`src/rtl/carus_clk_gate_ctrl.sv`:
```
// carus_clk_gate_ctrl
//
// Generates the enable for the carus clock-gating wrapper. Runs on the
// ungated clock. On demand it opens the gated clock and waits a settle
// window before it grants a request. It closes the clock after an idle
// timeout, and it counts the cycles spent with the clock closed so power
// can be profiled.
//
// Ports
//   clk_i        ungated clock
//   rst_i        asynchronous reset, active-high
//   req_i        request for the carus clock, held until gnt_o
//   busy_i       carus busy; keeps the clock open but is never granted
//   force_en_i   software override; the clock stays open while this is high
//   stat_clr_i   synchronous clear of gated_cnt_o
//   clk_en_o     enable to the gating cell, driven straight from a flop
//   gnt_o        request granted (the clock is running and stable)
//   state_o      FSM state: 0=OFF 1=WAKE 2=ON 3=IDLE
//   gated_cnt_o  saturating count of cycles spent in OFF
//
// State table
//   state | meaning
//   OFF   | clock gated; gated_cnt_o counts these cycles
//   WAKE  | clock enabled and settling; inputs ignored until the counter expires
//   ON    | clock running; requests are granted
//   IDLE  | clock running with no activity; the idle timeout is counting down

module carus_clk_gate_ctrl #(
  parameter int WAKE_CYCLES = 2,
  parameter int IDLE_CYCLES = 16,
  parameter int CNT_W = $clog2(((WAKE_CYCLES > IDLE_CYCLES) ? WAKE_CYCLES : IDLE_CYCLES) + 1)
) (
  input  logic        clk_i,
  input  logic        rst_i,
  input  logic        req_i,
  input  logic        busy_i,
  input  logic        force_en_i,
  input  logic        stat_clr_i,
  output logic        clk_en_o,
  output logic        gnt_o,
  output logic [1:0]  state_o,
  output logic [31:0] gated_cnt_o
);

  typedef enum logic [1:0] {
    ST_OFF  = 2'd0,
    ST_WAKE = 2'd1,
    ST_ON   = 2'd2,
    ST_IDLE = 2'd3
  } state_e;

  localparam logic [CNT_W-1:0] WAKE_LOAD = CNT_W'(WAKE_CYCLES - 1);
  localparam logic [CNT_W-1:0] IDLE_LOAD = CNT_W'(IDLE_CYCLES - 1);
  localparam logic [CNT_W-1:0] CNT_ONE   = CNT_W'(1);

  state_e           state_q, state_d;
  logic [CNT_W-1:0] cnt_q, cnt_d;
  logic             clk_en_q, clk_en_d;
  logic [31:0]      gated_cnt_q, gated_cnt_d;
  logic             act;

  assign act = req_i | busy_i | force_en_i;

  // State register, together with the shared down-counter, the enable flop
  // and the statistics counter.
  always_ff @(posedge clk_i or posedge rst_i) begin
    if (rst_i) begin
      state_q     <= ST_OFF;
      cnt_q       <= '0;
      clk_en_q    <= 1'b0;
      gated_cnt_q <= '0;
    end else begin
      state_q     <= state_d;
      cnt_q       <= cnt_d;
      clk_en_q    <= clk_en_d;
      gated_cnt_q <= gated_cnt_d;
    end
  end

  // Next-state and counter logic
  always_comb begin
    state_d = state_q;
    cnt_d   = cnt_q;
    unique case (state_q)
      ST_OFF: begin
        if (act) begin
          state_d = ST_WAKE;
          cnt_d   = WAKE_LOAD;
        end
      end
      ST_WAKE: begin
        // WAKE always runs to completion, so the clock is not dropped
        // while it is still settling.
        if (cnt_q == '0) state_d = ST_ON;
        else             cnt_d   = cnt_q - CNT_ONE;
      end
      ST_ON: begin
        if (!act) begin
          state_d = ST_IDLE;
          cnt_d   = IDLE_LOAD;
        end
      end
      ST_IDLE: begin
        // New activity takes priority over a timeout that expires in the
        // same cycle, because that request has already been granted.
        if (act)                state_d = ST_ON;
        else if (cnt_q == '0)   state_d = ST_OFF;
        else                    cnt_d   = cnt_q - CNT_ONE;
      end
      default: state_d = ST_OFF;
    endcase

    // Loading the flop from the next state makes clk_en_o equal
    // (state != OFF) with no decode on the output path.
    clk_en_d = (state_d != ST_OFF);

    gated_cnt_d = gated_cnt_q;
    if (stat_clr_i)
      gated_cnt_d = '0;
    else if ((state_q == ST_OFF) && (gated_cnt_q != 32'hFFFF_FFFF))
      gated_cnt_d = gated_cnt_q + 32'd1;
  end

  // Output logic
  always_comb begin
    gnt_o       = req_i & ((state_q == ST_ON) | (state_q == ST_IDLE));
    state_o     = state_q;
    clk_en_o    = clk_en_q;
    gated_cnt_o = gated_cnt_q;
  end

endmodule

```
`config.mk`:
```
export PLATFORM = asap7
export DESIGN_NAME = carus_clk_gate_ctrl
export DESIGN_NICKNAME = d
export VERILOG_FILES = /design/src/rtl/carus_clk_gate_ctrl.sv
export SDC_FILE = /design/constraint.sdc
export NUM_CORES = 1
export LEC_CHECK = 0
export ABC_AREA = 1
export BUFFER_PORTS_ARGS = -buffer_cell BUFx2_ASAP7_75t_R
export CELL_PAD_IN_SITES_DETAIL_PLACEMENT = 1
export CELL_PAD_IN_SITES_GLOBAL_PLACEMENT = 1
export CORE_MARGIN = 2
export CORE_UTILIZATION = 30
export CORNER = WC
export CTS_BUF_LIST = BUFx8_ASAP7_75t_R
export DETAILED_ROUTE_END_ITERATION = 7
export PLACE_DENSITY = 0.69
export SYNTH_ARGS = -nofsm -noshare
export SYNTH_HDL_FRONTEND = slang
export SYNTH_SLANG_ARGS = --single-unit
```
`constraint.sdc`:
```
# times in ps, capacitances in fF
create_clock -name clk_i -period 480 [get_ports clk_i]
set_input_delay 48 -clock clk_i [delete_from_list [all_inputs] [get_ports clk_i]]
set_output_delay 48 -clock clk_i [all_outputs]
set_load 0.5 [all_outputs]
```
; ---- Yosys cells after proc, flatten, opt, wreduce, memory -nomap -nowiden
; Index checks and enable logic that the tools add are counted.
; Widths: inputs -> output; s select.
[word_totals]
regBits = 40
inputBits = 6
output_inout_bits = 36
elab_cells = 36
[op_classes]
addsub = 2
eq_ne = 7
mux = 13
n_bitwise = 4
reduce_logical = 6
[ops]
columns = operator, count
row1 = $mux 32, 2
row2 = $add 32x1->32 const B, 1
row3 = $ne 32x32->1 const B, 1
row4 = $mux 5, 4
row5 = $pmux 5 s4, 1
row6 = $mux 2, 5
row7 = $pmux 2 s4, 1
row8 = $ne 2x2->1 const B, 3
row9 = $logic_not 5->1, 1
row10 = $sub 5x1->5 const B, 1
row11 = $eq 2x2->1 const B, 2
row12 = $reduce_bool 2->1, 2
row13 = $or 1x1->1, 3
row14 = $reduce_and 3->1, 1
row15 = $eq 2x1->1 const B, 1
row16 = $logic_not 2->1, 1
row17 = $and 1x1->1, 1
row18 = $logic_and 1x1->1, 1

; ---- Logic depth before layout (Yosys ltp)
; Gate-level depths: netlist of run 1.
[depth]
ltp_word = 5
ltp_mapped = 9
mapped_depth_nobuf = 8

; ---- Worst setup path after synthesis of run 1
; No wires, ideal clock.
[synth_timing]
kind = flip-flop to flip-flop
startpoint = reg gated_cnt_q[0], in the netlist gated_cnt_o[0]
endpoint = reg gated_cnt_q[10], in the netlist gated_cnt_o[10]
setup_ps = 38.1
arrival_ps = 464.1
required_time_ps = 441.9
path_slack_ps = -22.2
stages_incl_launch_ff = 10
path_buffers = 1
period_less_slack_ps = 502.2
path_cell_list = DFFASRHQNx1 -> NOR2x2 -> NAND2x2 -> NOR2x2 -> NAND2x2 -> OAI21x1 -> NAND2x2 -> INVx2 -> BUFx3 -> OAI21x1
[synth_between]
elab_chain_cells = 3
word_cells_on_any_way = 6
cone_classes = add/sub: 1 / eq/ne: 1 / mux: 2 / reduce/logical: 2
[synth_lines]
columns = item, line
row1 = start: declaration, 59  ; logic [31:0] gated_cnt_q, gated_cnt_d;
row2 = start signal: assignment, 76  ; gated_cnt_q <= gated_cnt_d;
row3 = $add 32x1->32 or $ne 32x32->1 (tied branches), "121, 120"
row4 = $mux 32 or $logic_and 1x1->1 (tied branches), 120  ; else if ((state_q == ST_OFF) && (gated_cnt_q != 32'hFFFF_FFFF))
row5 = $mux 32 or $reduce_bool 2->1 (tied branches), n/a
; Parallel ways exist; a longest one is shown, timed or not. The select of a mux whose other input is x is not followed.
; A chain may end at the register's enable or synchronous reset.

; ---- Worst setup path in the final report of run 1
[layout_timing]
startpoint = reg gated_cnt_q[18], in the netlist gated_cnt_o[18]
endpoint = reg gated_cnt_q[11], in the netlist gated_cnt_o[11]
[layout_between]
elab_chain_cells = 3
[layout_lines]
columns = item, line
row1 = $ne 32x32->1, 120
row2 = $logic_and 1x1->1, 120
row3 = $reduce_bool 2->1 (no source line), n/a
; Every way passes these cells.

==> results of run 1 <==
[metrics by stage]
stage          util [%]  instance area [um^2]  total power [W]  hold slack [ps]  std cells
2_1_floorplan         -                 49.79        0.0001286            84.08        427
5_1_grt           37.58                 58.73        0.0002069            27.29        595
3_5_place_dp      36.94                 57.72        0.0001457            93.55        588
3_3_place_gp      36.94                 57.72        0.0001439            92.29        588
6_report          37.58                 58.73        0.0001986            24.16        595
4_1_cts           37.57                 58.71        0.0002007            24.79        595
[logic make-up (layout without fill, tap and decap cells)]
family          count (synthesis)  in the layout
simple gates                  195            195
xor+xnor                        7              7
compound gates                 74             74
other cells                     1             40
flops                          40             40
buf+inv                        71            147
[critical path, delay by kind of cell, from the launching register on]
| family | cells | cell delay [ps] |
|---|---|---|
| flip-flops | 1 | 110 |
| buffers and inverters | 2 | 98 |
| AO/OA/AOI/OAI | 2 | 76 |
| AND/OR/NAND/NOR | 5 | 142 |
[cell type report]
cell class	instances	area, um^2	share of cell area (%)
tie	40	1.750	2.979
sequential	40	15.16	25.82
inverter	60	2.712	4.618
multi-input combinational	276	29.29	49.88
timing repair buffer	80	6.153	10.48
tap	92	2.683	4.568
clock inverter	2	0.1021	0.1738
clock buffer	5	0.8748	1.490
[path summary, 6_finish.rpt]
path / depth (start not counted) / from / slack (ps) / to
setup reg to reg: 9 / gated_cnt_o[18]$_DFFE_PP0P_ / 19 / gated_cnt_o[11]$_DFFE_PP0P_
hold reg to reg: 1 / cnt_q[1]$_DFFE_PP0P_ / 94 / cnt_q[1]$_DFFE_PP0P_
min in group clk_i: 2 / stat_clr_i / 30 / gated_cnt_o[14]$_DFFE_PP0P_
setup / recovery: 9 / gated_cnt_o[18]$_DFFE_PP0P_ / 19 / gated_cnt_o[11]$_DFFE_PP0P_
max in group asynchronous: 3 / rst_i / 327 / gated_cnt_o[28]$_DFFE_PP0P_
hold / removal: 2 / rst_i / 24 / state_o[1]$_DFF_PP0_
[per-layer routing]
metal	up-vias	track usage (%)	share of wire, %
M1	1396	-	-
M2	1975	11.08	40
M3	105	11.25	51
M4	29	1.300	5.5
M5	0	1.341	2.7
M6	0	0	0
M7	-	0	0
[cells in the final DEF (no fill, tap or decap)]
cell type,instances
AND2x2,13
AND3x1,3
AND4x1,1
AO21x1,4
AOI21x1,14
BUFx2,74
BUFx3,2
BUFx6f,4
BUFx8,5
DFFASRHQNx1,40
INVx1,57
INVx2,3
INVx3,2
NAND2x1,72
NAND2x2,3
NAND3x1,31
NOR2x1,63
NOR2x2,2
NOR3x1,2
OA21x2,8
OAI21x1,48
OR2x2,1
OR3x1,4
TIEHIx1,40
XNOR2x2,1
XOR2x2,6
[flip-flops by register name, indices dropped and copies added, names as in the netlist]
name,flops
gated_cnt_o,32
cnt_q,5
clk_en_o,1
state_o,2
[report_power, final]
part | switching, W | internal, W | total (W)
Sequential | 0.00000872 | 0.0000620 | 0.0000708
Combinational | 0.0000427 | 0.0000296 | 0.0000728
Clock | 0.0000266 | 0.0000285 | 0.0000551
Total | 0.0000780 | 0.000120 | 0.000199
==> metrics, run 1 <==
Initial Utilization 30.70%; top_reg_cell synth DFFASRHQNx1; post-CTS setup buffers 0; Crit. End Element flop; Max FO, Critical Path 8; Final Slew Violations 0; Antenna diodes 0; post-DR vias/cell 5.891; via count 3505; M3 WL 599 um; gr usage total 5.194%; Die Ht 16.64 um; hold_buf cts 0; CTS tree built; crit path time final 460.7 ps; clock slew seen by the registers of the worst setup and hold paths 24 ps; clock buffer depth 2; IO buf count 41; HP Class input pin to async pin; DR WL/cell 1.963 um; M4 WL post-DR 64 um; dpl hpwl 959.2 um; drt drc 0; vias in the first global route 3563; Slew @ Worst Pin 182.5 ps; largest family of logic cells by synthesized area simple AND/OR/NAND/NOR gates; setup TNS 0 ps; die area 277.0 um^2; Final setup viols 0; Compound-Gate Fraction of Synth Area 17.51%; final worst path period share 95.98%; share of layout cells above drive strength 1 24.65%; fmax 2171 MHz; CTS resizes 1; global-route wire length before repair 1850 um; Worst Path Class, Setup flop to flop; Seq/Total Area, Yosys 31.61%; Synth top area share 31.61%; Power Dens Cells 3382 mW/mm^2; largest area contributor in the netlist DFFASRHQNx1; Ys Warns 1; fin worst setup slack 19.30 ps; final antenna-violating net count 0; Area Overhead vs Synth 22.43%; # nets final 509; # fillers 998; Area contributors post-synth DFFASRHQNx1 (32%), NAND2x1 (13%), OAI21x1 (12%); Post-Place Worst Slack 1.652 ps; Iter 0 DRT Violations 29; cell with the most instances after synthesis NAND2x1; RSZ-0062 raised after global routing no; wl on M2 471 um; Synth cell types 23; Top cell by count, worst path NAND2x1; simple-gate area share of the yosys netlist 41.22%; Pre-Repair DR Iteration Count 4; # H-tree levels 2; adder-cell share of the synthesized area 0%; TritonCTS Buffers 5; largest net degree at the start of global routing 27; CP peak stage delay 110 ps; Setup crit start kind flop; Slew HR 42.98%; Slowest-stage cell, CP DFFASRHQNx1; #FFs+latches synth 40; GRT overflow 0; crit path DAT 498 ps; maximum vdd drop 0.0009741 V; outcome finished, final reports clean; max cap viols 0; I/O pins 42; Syn Inst Count 388; final WL 1168 um; later-pin clock latency in the skew report 69 ps; Pleak 624.8 nW; Setup Skew 3.915 ps; Syn Area/Cell 0.1236 um^2; XOR/XNOR Fraction of Synth Area 2.340%; Commonest cells post-synth NAND2x1 (72), NOR2x1 (63), INVx1 (59); gpl congestion 0.5520; clk sinks 40; data required time of the worst path 517 ps; synthesized area 47.97 um^2; die width 16.64 um; Core Box Area 156.3 um^2; CP cell instances NOR2x1 > NAND2x1 > NOR2x1 > NAND2x1 > OAI21x1 > BUFx6f > BUFx3 > NAND2x1 > AOI21x1; asr flop ratio synth 100.0%; Site Rows 46; Final Hold Fails 0; clock root cell BUFx8
(Power assumes the default switching activity.)
==> inputs of run 2 (changes only) <==
--- a/config.mk
+++ b/config.mk
@@ -10,11 +10,11 @@
 export CELL_PAD_IN_SITES_DETAIL_PLACEMENT = 1
 export CELL_PAD_IN_SITES_GLOBAL_PLACEMENT = 1
 export CORE_MARGIN = 2
-export CORE_UTILIZATION = 30
+export CORE_UTILIZATION = 43
 export CORNER = WC
 export CTS_BUF_LIST = BUFx8_ASAP7_75t_R
 export DETAILED_ROUTE_END_ITERATION = 7
-export PLACE_DENSITY = 0.69
+export PLACE_DENSITY = 0.89
 export SYNTH_ARGS = -nofsm -noshare
 export SYNTH_HDL_FRONTEND = slang
 export SYNTH_SLANG_ARGS = --single-unit
==> run 2 against run 1 <==
Net effect:
- sequential power hardly changed
- total power is 0.64% higher
- hold slack gained 4.1 ps
- combinational power fell by 3.8%
- largest power group is now sequential cells
- fmax rose by 0.44%
- utilization grew 16 points
- non-clock buffer count decreased by 3
- first-iteration DRC count increased to 3.0 times the previous value
- clock-buffer cell count did not move
- sequential share of layout area increased by 0.34 points
- critical path type unchanged
- die area down 23%
- final area is 1.3% lower
==> metrics, run 2 (synthesized netlist as in run 1, its figures left out) <==
Area Overhead vs Synth 20.85%; max cap viols 0; global-route wire length before repair 1830 um; Pre-Repair DR Iteration Count 4; hold_buf cts 0; Antenna diodes 0; data required time of the worst path 516 ps; # nets final 506; most frequent cells in the layout BUFx2 (73), NAND2x1 (72), NOR2x1 (63); NetSw 0.00007979 W; via count 3613; Initial Utilization 44.63%; Slowest-stage cell, CP DFFASRHQNx1; RSZ-0062 raised after global routing yes; die width 14.56 um; Final Hold Fails 0; Setup Skew 3.920 ps; Hold WS 28.29 ps; Buf/Inv on CP 1; TritonCTS Buffers 5; Max FO, Critical Path 21; Pleak 615.2 nW; Iter 0 DRT Violations 88; vias in the first global route 3584; Crit. End Element flop; die area 212.0 um^2; I/O pins 42; Comb power frac 35.0%; Core Box Area 107.5 um^2; CP peak stage delay 106 ps; Worst Path Class, Setup flop to flop; crit path time final 458.7 ps; Final setup viols 0; Die Ht 14.56 um; CTS tree built; storage element area 15.16 um^2; clock buffer depth 2; final WL 1142 um; dpl cell area 56.82 um^2; clock power share 29.5%; Largest register FFs 32; maximum vdd drop 0.001651 V; Sw Share 39.91%; share of layout cells above drive strength 1 24.35%; gr usage total 6.609%; post-DR vias/cell 6.262; final antenna-violating net count 0; CP cell instances NOR2x1 > NAND2x1 > NOR2x1 > NAND2x1 > OAI21x1 > NAND2x2 > INVx3 > AOI21x1; clock root cell BUFx8; fmax 2180 MHz; later-pin clock latency in the skew report 69 ps; Design Power 0.0001999 W; Site Rows 38; most common cell after layout, fill and taps aside BUFx2; # fillers 826; Seq pwr share 35.5%; gpl congestion 0.5668; HP Class input pin to flop; final worst path period share 95.56%; Slew HR 27.15%; # H-tree levels 2; GRT overflow 0; dpl hpwl 916.3 um; clk sinks 40; design area 57.97 um^2; Int Power 0.0001195 W; area of the multi-input gates 29.29 um^2; largest net degree at the start of global routing 34; drt drc 0; delay-heaviest family, CP simple AND/OR/NAND/NOR gates; Power Dens Cells 3448 mW/mm^2; IO buf count 41; Slew @ Worst Pin 233.1 ps; Final Slew Violations 0; Setup crit start kind flop; DR WL/cell 1.979 um; crit path DAT 495 ps; outcome finished, final reports clean; clock slew seen by the registers of the worst setup and hold paths 26 ps
-- run 2: layout make-up --
class                   instances  share of cell area (%)
flip-flops and latches         40                   26.16
repair buffers                 77                   9.935
well taps                      76                   3.823
tie cells                      40                   3.018
clock buffers                   5                   1.509
inverters                      60                   4.653
clock inverters                 3                  0.3773
multi-input cells             276                   50.53
-- run 2: repair_timing --
item / in CTS / in global routing
setup buffers: 0 / 0
setup endpoints to repair: 0 / 22
gates resized for setup: 0 / 4
-- run 2: power by group through the flow --
stage	logic [W]	registers [W]	clock network (W)
after floorplan	0.0000559	0.0000727	0
after global placement	0.0000687	0.0000721	0
after detailed placement	0.0000702	0.0000724	0
after CTS	0.0000703	0.0000713	0.0000595
after global routing	0.0000744	0.0000721	0.0000620
final	0.0000700	0.0000711	0.0000589
-- run 2: metal layers --
| metal | wire length, um | global-route usage [%] | vias to the layer above |
|---|---|---|---|
| M1 | - | - | 1391 |
| M2 | 432 | 14.24 | 2039 |
| M3 | 591 | 14.33 | 160 |
| M4 | 94 | 1.934 | 23 |
| M5 | 23 | 1.294 | 0 |
| M6 | 0 | 0 | 0 |
| M7 | 0 | 0 | - |
-- run 2: per-stage QoR --
step / utilization (%) / TNS, ps / std cells / setup slack (ps)
after floorplan: - / -78.51 / 427 / -4.825
after global placement: 52.86 / 0 / 569 / 32.80
after detailed placement: 52.86 / 0 / 569 / 14.25
after CTS: 53.88 / 0 / 577 / 7.046
after global routing: 53.93 / -0.2536 / 577 / -0.1627
final: 53.93 / 0 / 577 / 21.30
-- run 2: path summary, 6_finish.rpt --
path | end | cells after the start | startpoint | slack, ps
max reg2reg | gated_cnt_o[5]$_DFFE_PP0P_ | 8 | gated_cnt_o[18]$_DFFE_PP0P_ | 21
min in group asynchronous | gated_cnt_o[15]$_DFFE_PP0P_ | 2 | rst_i | 37
max in group asynchronous | cnt_q[3]$_DFFE_PP0P_ | 3 | rst_i | 312
min | gated_cnt_o[14]$_DFFE_PP0P_ | 2 | stat_clr_i | 28
min reg2reg | cnt_q[1]$_DFFE_PP0P_ | 1 | cnt_q[1]$_DFFE_PP0P_ | 92
max | gated_cnt_o[5]$_DFFE_PP0P_ | 8 | gated_cnt_o[18]$_DFFE_PP0P_ | 21
==> inputs of run 3 (changes only) <==
--- a/config.mk
+++ b/config.mk
@@ -6,7 +6,7 @@
 export NUM_CORES = 1
 export LEC_CHECK = 0
 export ABC_AREA = 1
-export BUFFER_PORTS_ARGS = -buffer_cell BUFx2_ASAP7_75t_R
+export BUFFER_PORTS_ARGS = -buffer_cell BUFx4_ASAP7_75t_R
 export CELL_PAD_IN_SITES_DETAIL_PLACEMENT = 1
 export CELL_PAD_IN_SITES_GLOBAL_PLACEMENT = 1
 export CORE_MARGIN = 2
==> run 3 against run 2 <==
Net effect:
- register-to-register slack about the same
- largest power group is now combinational logic
- setup slack better by 0.32 ps
- critical path depth unchanged
- final area up 3.0%
- combinational power up 7.6%
- largest cell class unchanged
- sequential share of layout area down 0.76 points
- total power up 2.1%
- final cell count up 1.4%
- routed wire length up 3.9%
- hold slack worse by 12 ps
- clock power down 0.7%
- first-iteration DRC count up 16%
==> metrics, run 3 (synthesized netlist as in run 1, its figures left out) <==
outcome finished, final reports clean; Hold Crit Start stat_clr_i; Setup crit start kind flop; post-DR vias/cell 6.289; fmax 2182 MHz; largest net degree at the start of global routing 36; data required time of the worst path 517 ps; vias in the first global route 3703; delay-heaviest family, CP simple AND/OR/NAND/NOR gates; Area Overhead vs Synth 24.47%; # nets final 514; # H-tree levels 2; M2 Usage GRT 14.49%; Pleak 690.4 nW; most common cell after layout, fill and taps aside NAND2x1; TritonCTS Buffers 5; Crit. End Element flop; max cap viols 0; Final Hold Fails 0; M4 Use GR 1.990%; maximum vdd drop 0.001552 V; final core occ 55.55%; Max FO, Critical Path 21; GRT overflow 0; gr usage total 6.907%; I/O pins 42; Iter 0 DRT Violations 102; HP Class input pin to flop; Final setup viols 0; crit path time final 458.4 ps; Antenna diodes 0; dpl hpwl 928.6 um; # fillers 812; CP peak stage delay 101 ps; RSZ-0062 raised after global routing no; storage element area 15.16 um^2; area of the multi-input gates 29.29 um^2; Pre-Repair DR Iteration Count 2; via count 3679; Buf/Inv on CP 1; clock buffer depth 2; most frequent cells in the layout NAND2x1 (72), NOR2x1 (63), INVx1 (57); hold_buf cts 0; drt drc 0; die width 14.56 um; global-route wire length before repair 1896 um; crit path DAT 495 ps; CTS tree built; gpl congestion 0.5751; clk sinks 40; clock root cell BUFx8; GRT busiest layer M3; final antenna-violating net count 0; Critical Path Source gated_cnt_o[18]$_DFFE_PP0P_; Largest register FFs 32; final WL 1187 um; clock slew seen by the registers of the worst setup and hold paths 25 ps; Worst Path Class, Setup flop to flop; die area 212.0 um^2; Final Slew Violations 0; Slowest-stage cell, CP DFFASRHQNx1; Power Dens Cells 3417 mW/mm^2; IO buf count 41; Site Rows 38; GR M3 Demand/Resource 15.10%; Slew @ Worst Pin 240.2 ps; share of layout cells above drive strength 1 25.54%; Die Ht 14.56 um; CP cell instances NOR2x1 > NAND2x1 > NOR2x1 > NAND2x1 > OAI21x1 > NAND2x2 > INVx5 > OAI21x1; fin cells 585; Setup Skew 4.171 ps; Core Box Area 107.5 um^2; dpl cells 576; FF-to-FF Start gated_cnt_o[18]$_DFFE_PP0P_; DR WL/cell 2.029 um; Initial Utilization 44.63%; final worst path period share 95.50%; later-pin clock latency in the skew report 70 ps; Slew HR 24.94%
## run 3: changes by cell type in the layout (fill, tap and decap cells not counted), sizes merged
cell,delta
BUF,+8
## run 3: power by group
group | switching (W) | internal, W | total (W)
Combinational | 0.0000431 | 0.0000316 | 0.0000753
Sequential | 0.00000831 | 0.0000619 | 0.0000703
Clock | 0.0000287 | 0.0000298 | 0.0000585
## run 3: final timing paths
check / end / slack, ps / cells past startpoint
worst min-delay path: gated_cnt_o[14]$_DFFE_PP0P_ / 17 / 2
worst min register to register: cnt_q[1]$_DFFE_PP0P_ / 94 / 1
worst max-delay path: gated_cnt_o[10]$_DFFE_PP0P_ / 22 / 8
max in group asynchronous: cnt_q[2]$_DFFE_PP0P_ / 304 / 3
worst max register to register: gated_cnt_o[10]$_DFFE_PP0P_ / 22 / 8
min in group asynchronous: gated_cnt_o[14]$_DFFE_PP0P_ / 51 / 2
## run 3: area by class of cell
cell class              count  area share (%)
clock inverters             3          0.3663
multi-input cells         276           49.06
flip-flops and latches     40           25.40
inverters                  60           4.567
repair buffers             85           12.50
clock buffers               5           1.465
tie cells                  40           2.930
well taps                  76           3.712
## run 3: layer usage
layer  vias to the layer above  wire (um)
M7                           -          0
M6                           0          0
M5                           0         27
M4                          24         98
M3                         173        623
M2                        2075        437
M1                        1407          -
## run 3: what timing repair did
| item | CTS | global route |
|---|---|---|
| pin swaps | 0 | 0 |
| resized for setup | 2 | 3 |
| setup endpoints to repair | 21 | 23 |
| setup buffers | 0 | 1 |
## run 3: metrics by stage
step                       power, W  hold WS, ps  worst slack (ps)  cell area (um^2)  setup TNS, ps
after floorplan           0.0001286        84.08            -4.825             49.79         -78.51
after global placement    0.0001446        90.37             22.96             58.47              0
after detailed placement  0.0001465        92.86             6.520             58.47              0
after CTS                 0.0002048        17.48             9.105             59.59              0
after global routing      0.0002118        19.58             1.675             59.71              0
final                     0.0002040        16.62             21.62             59.71              0
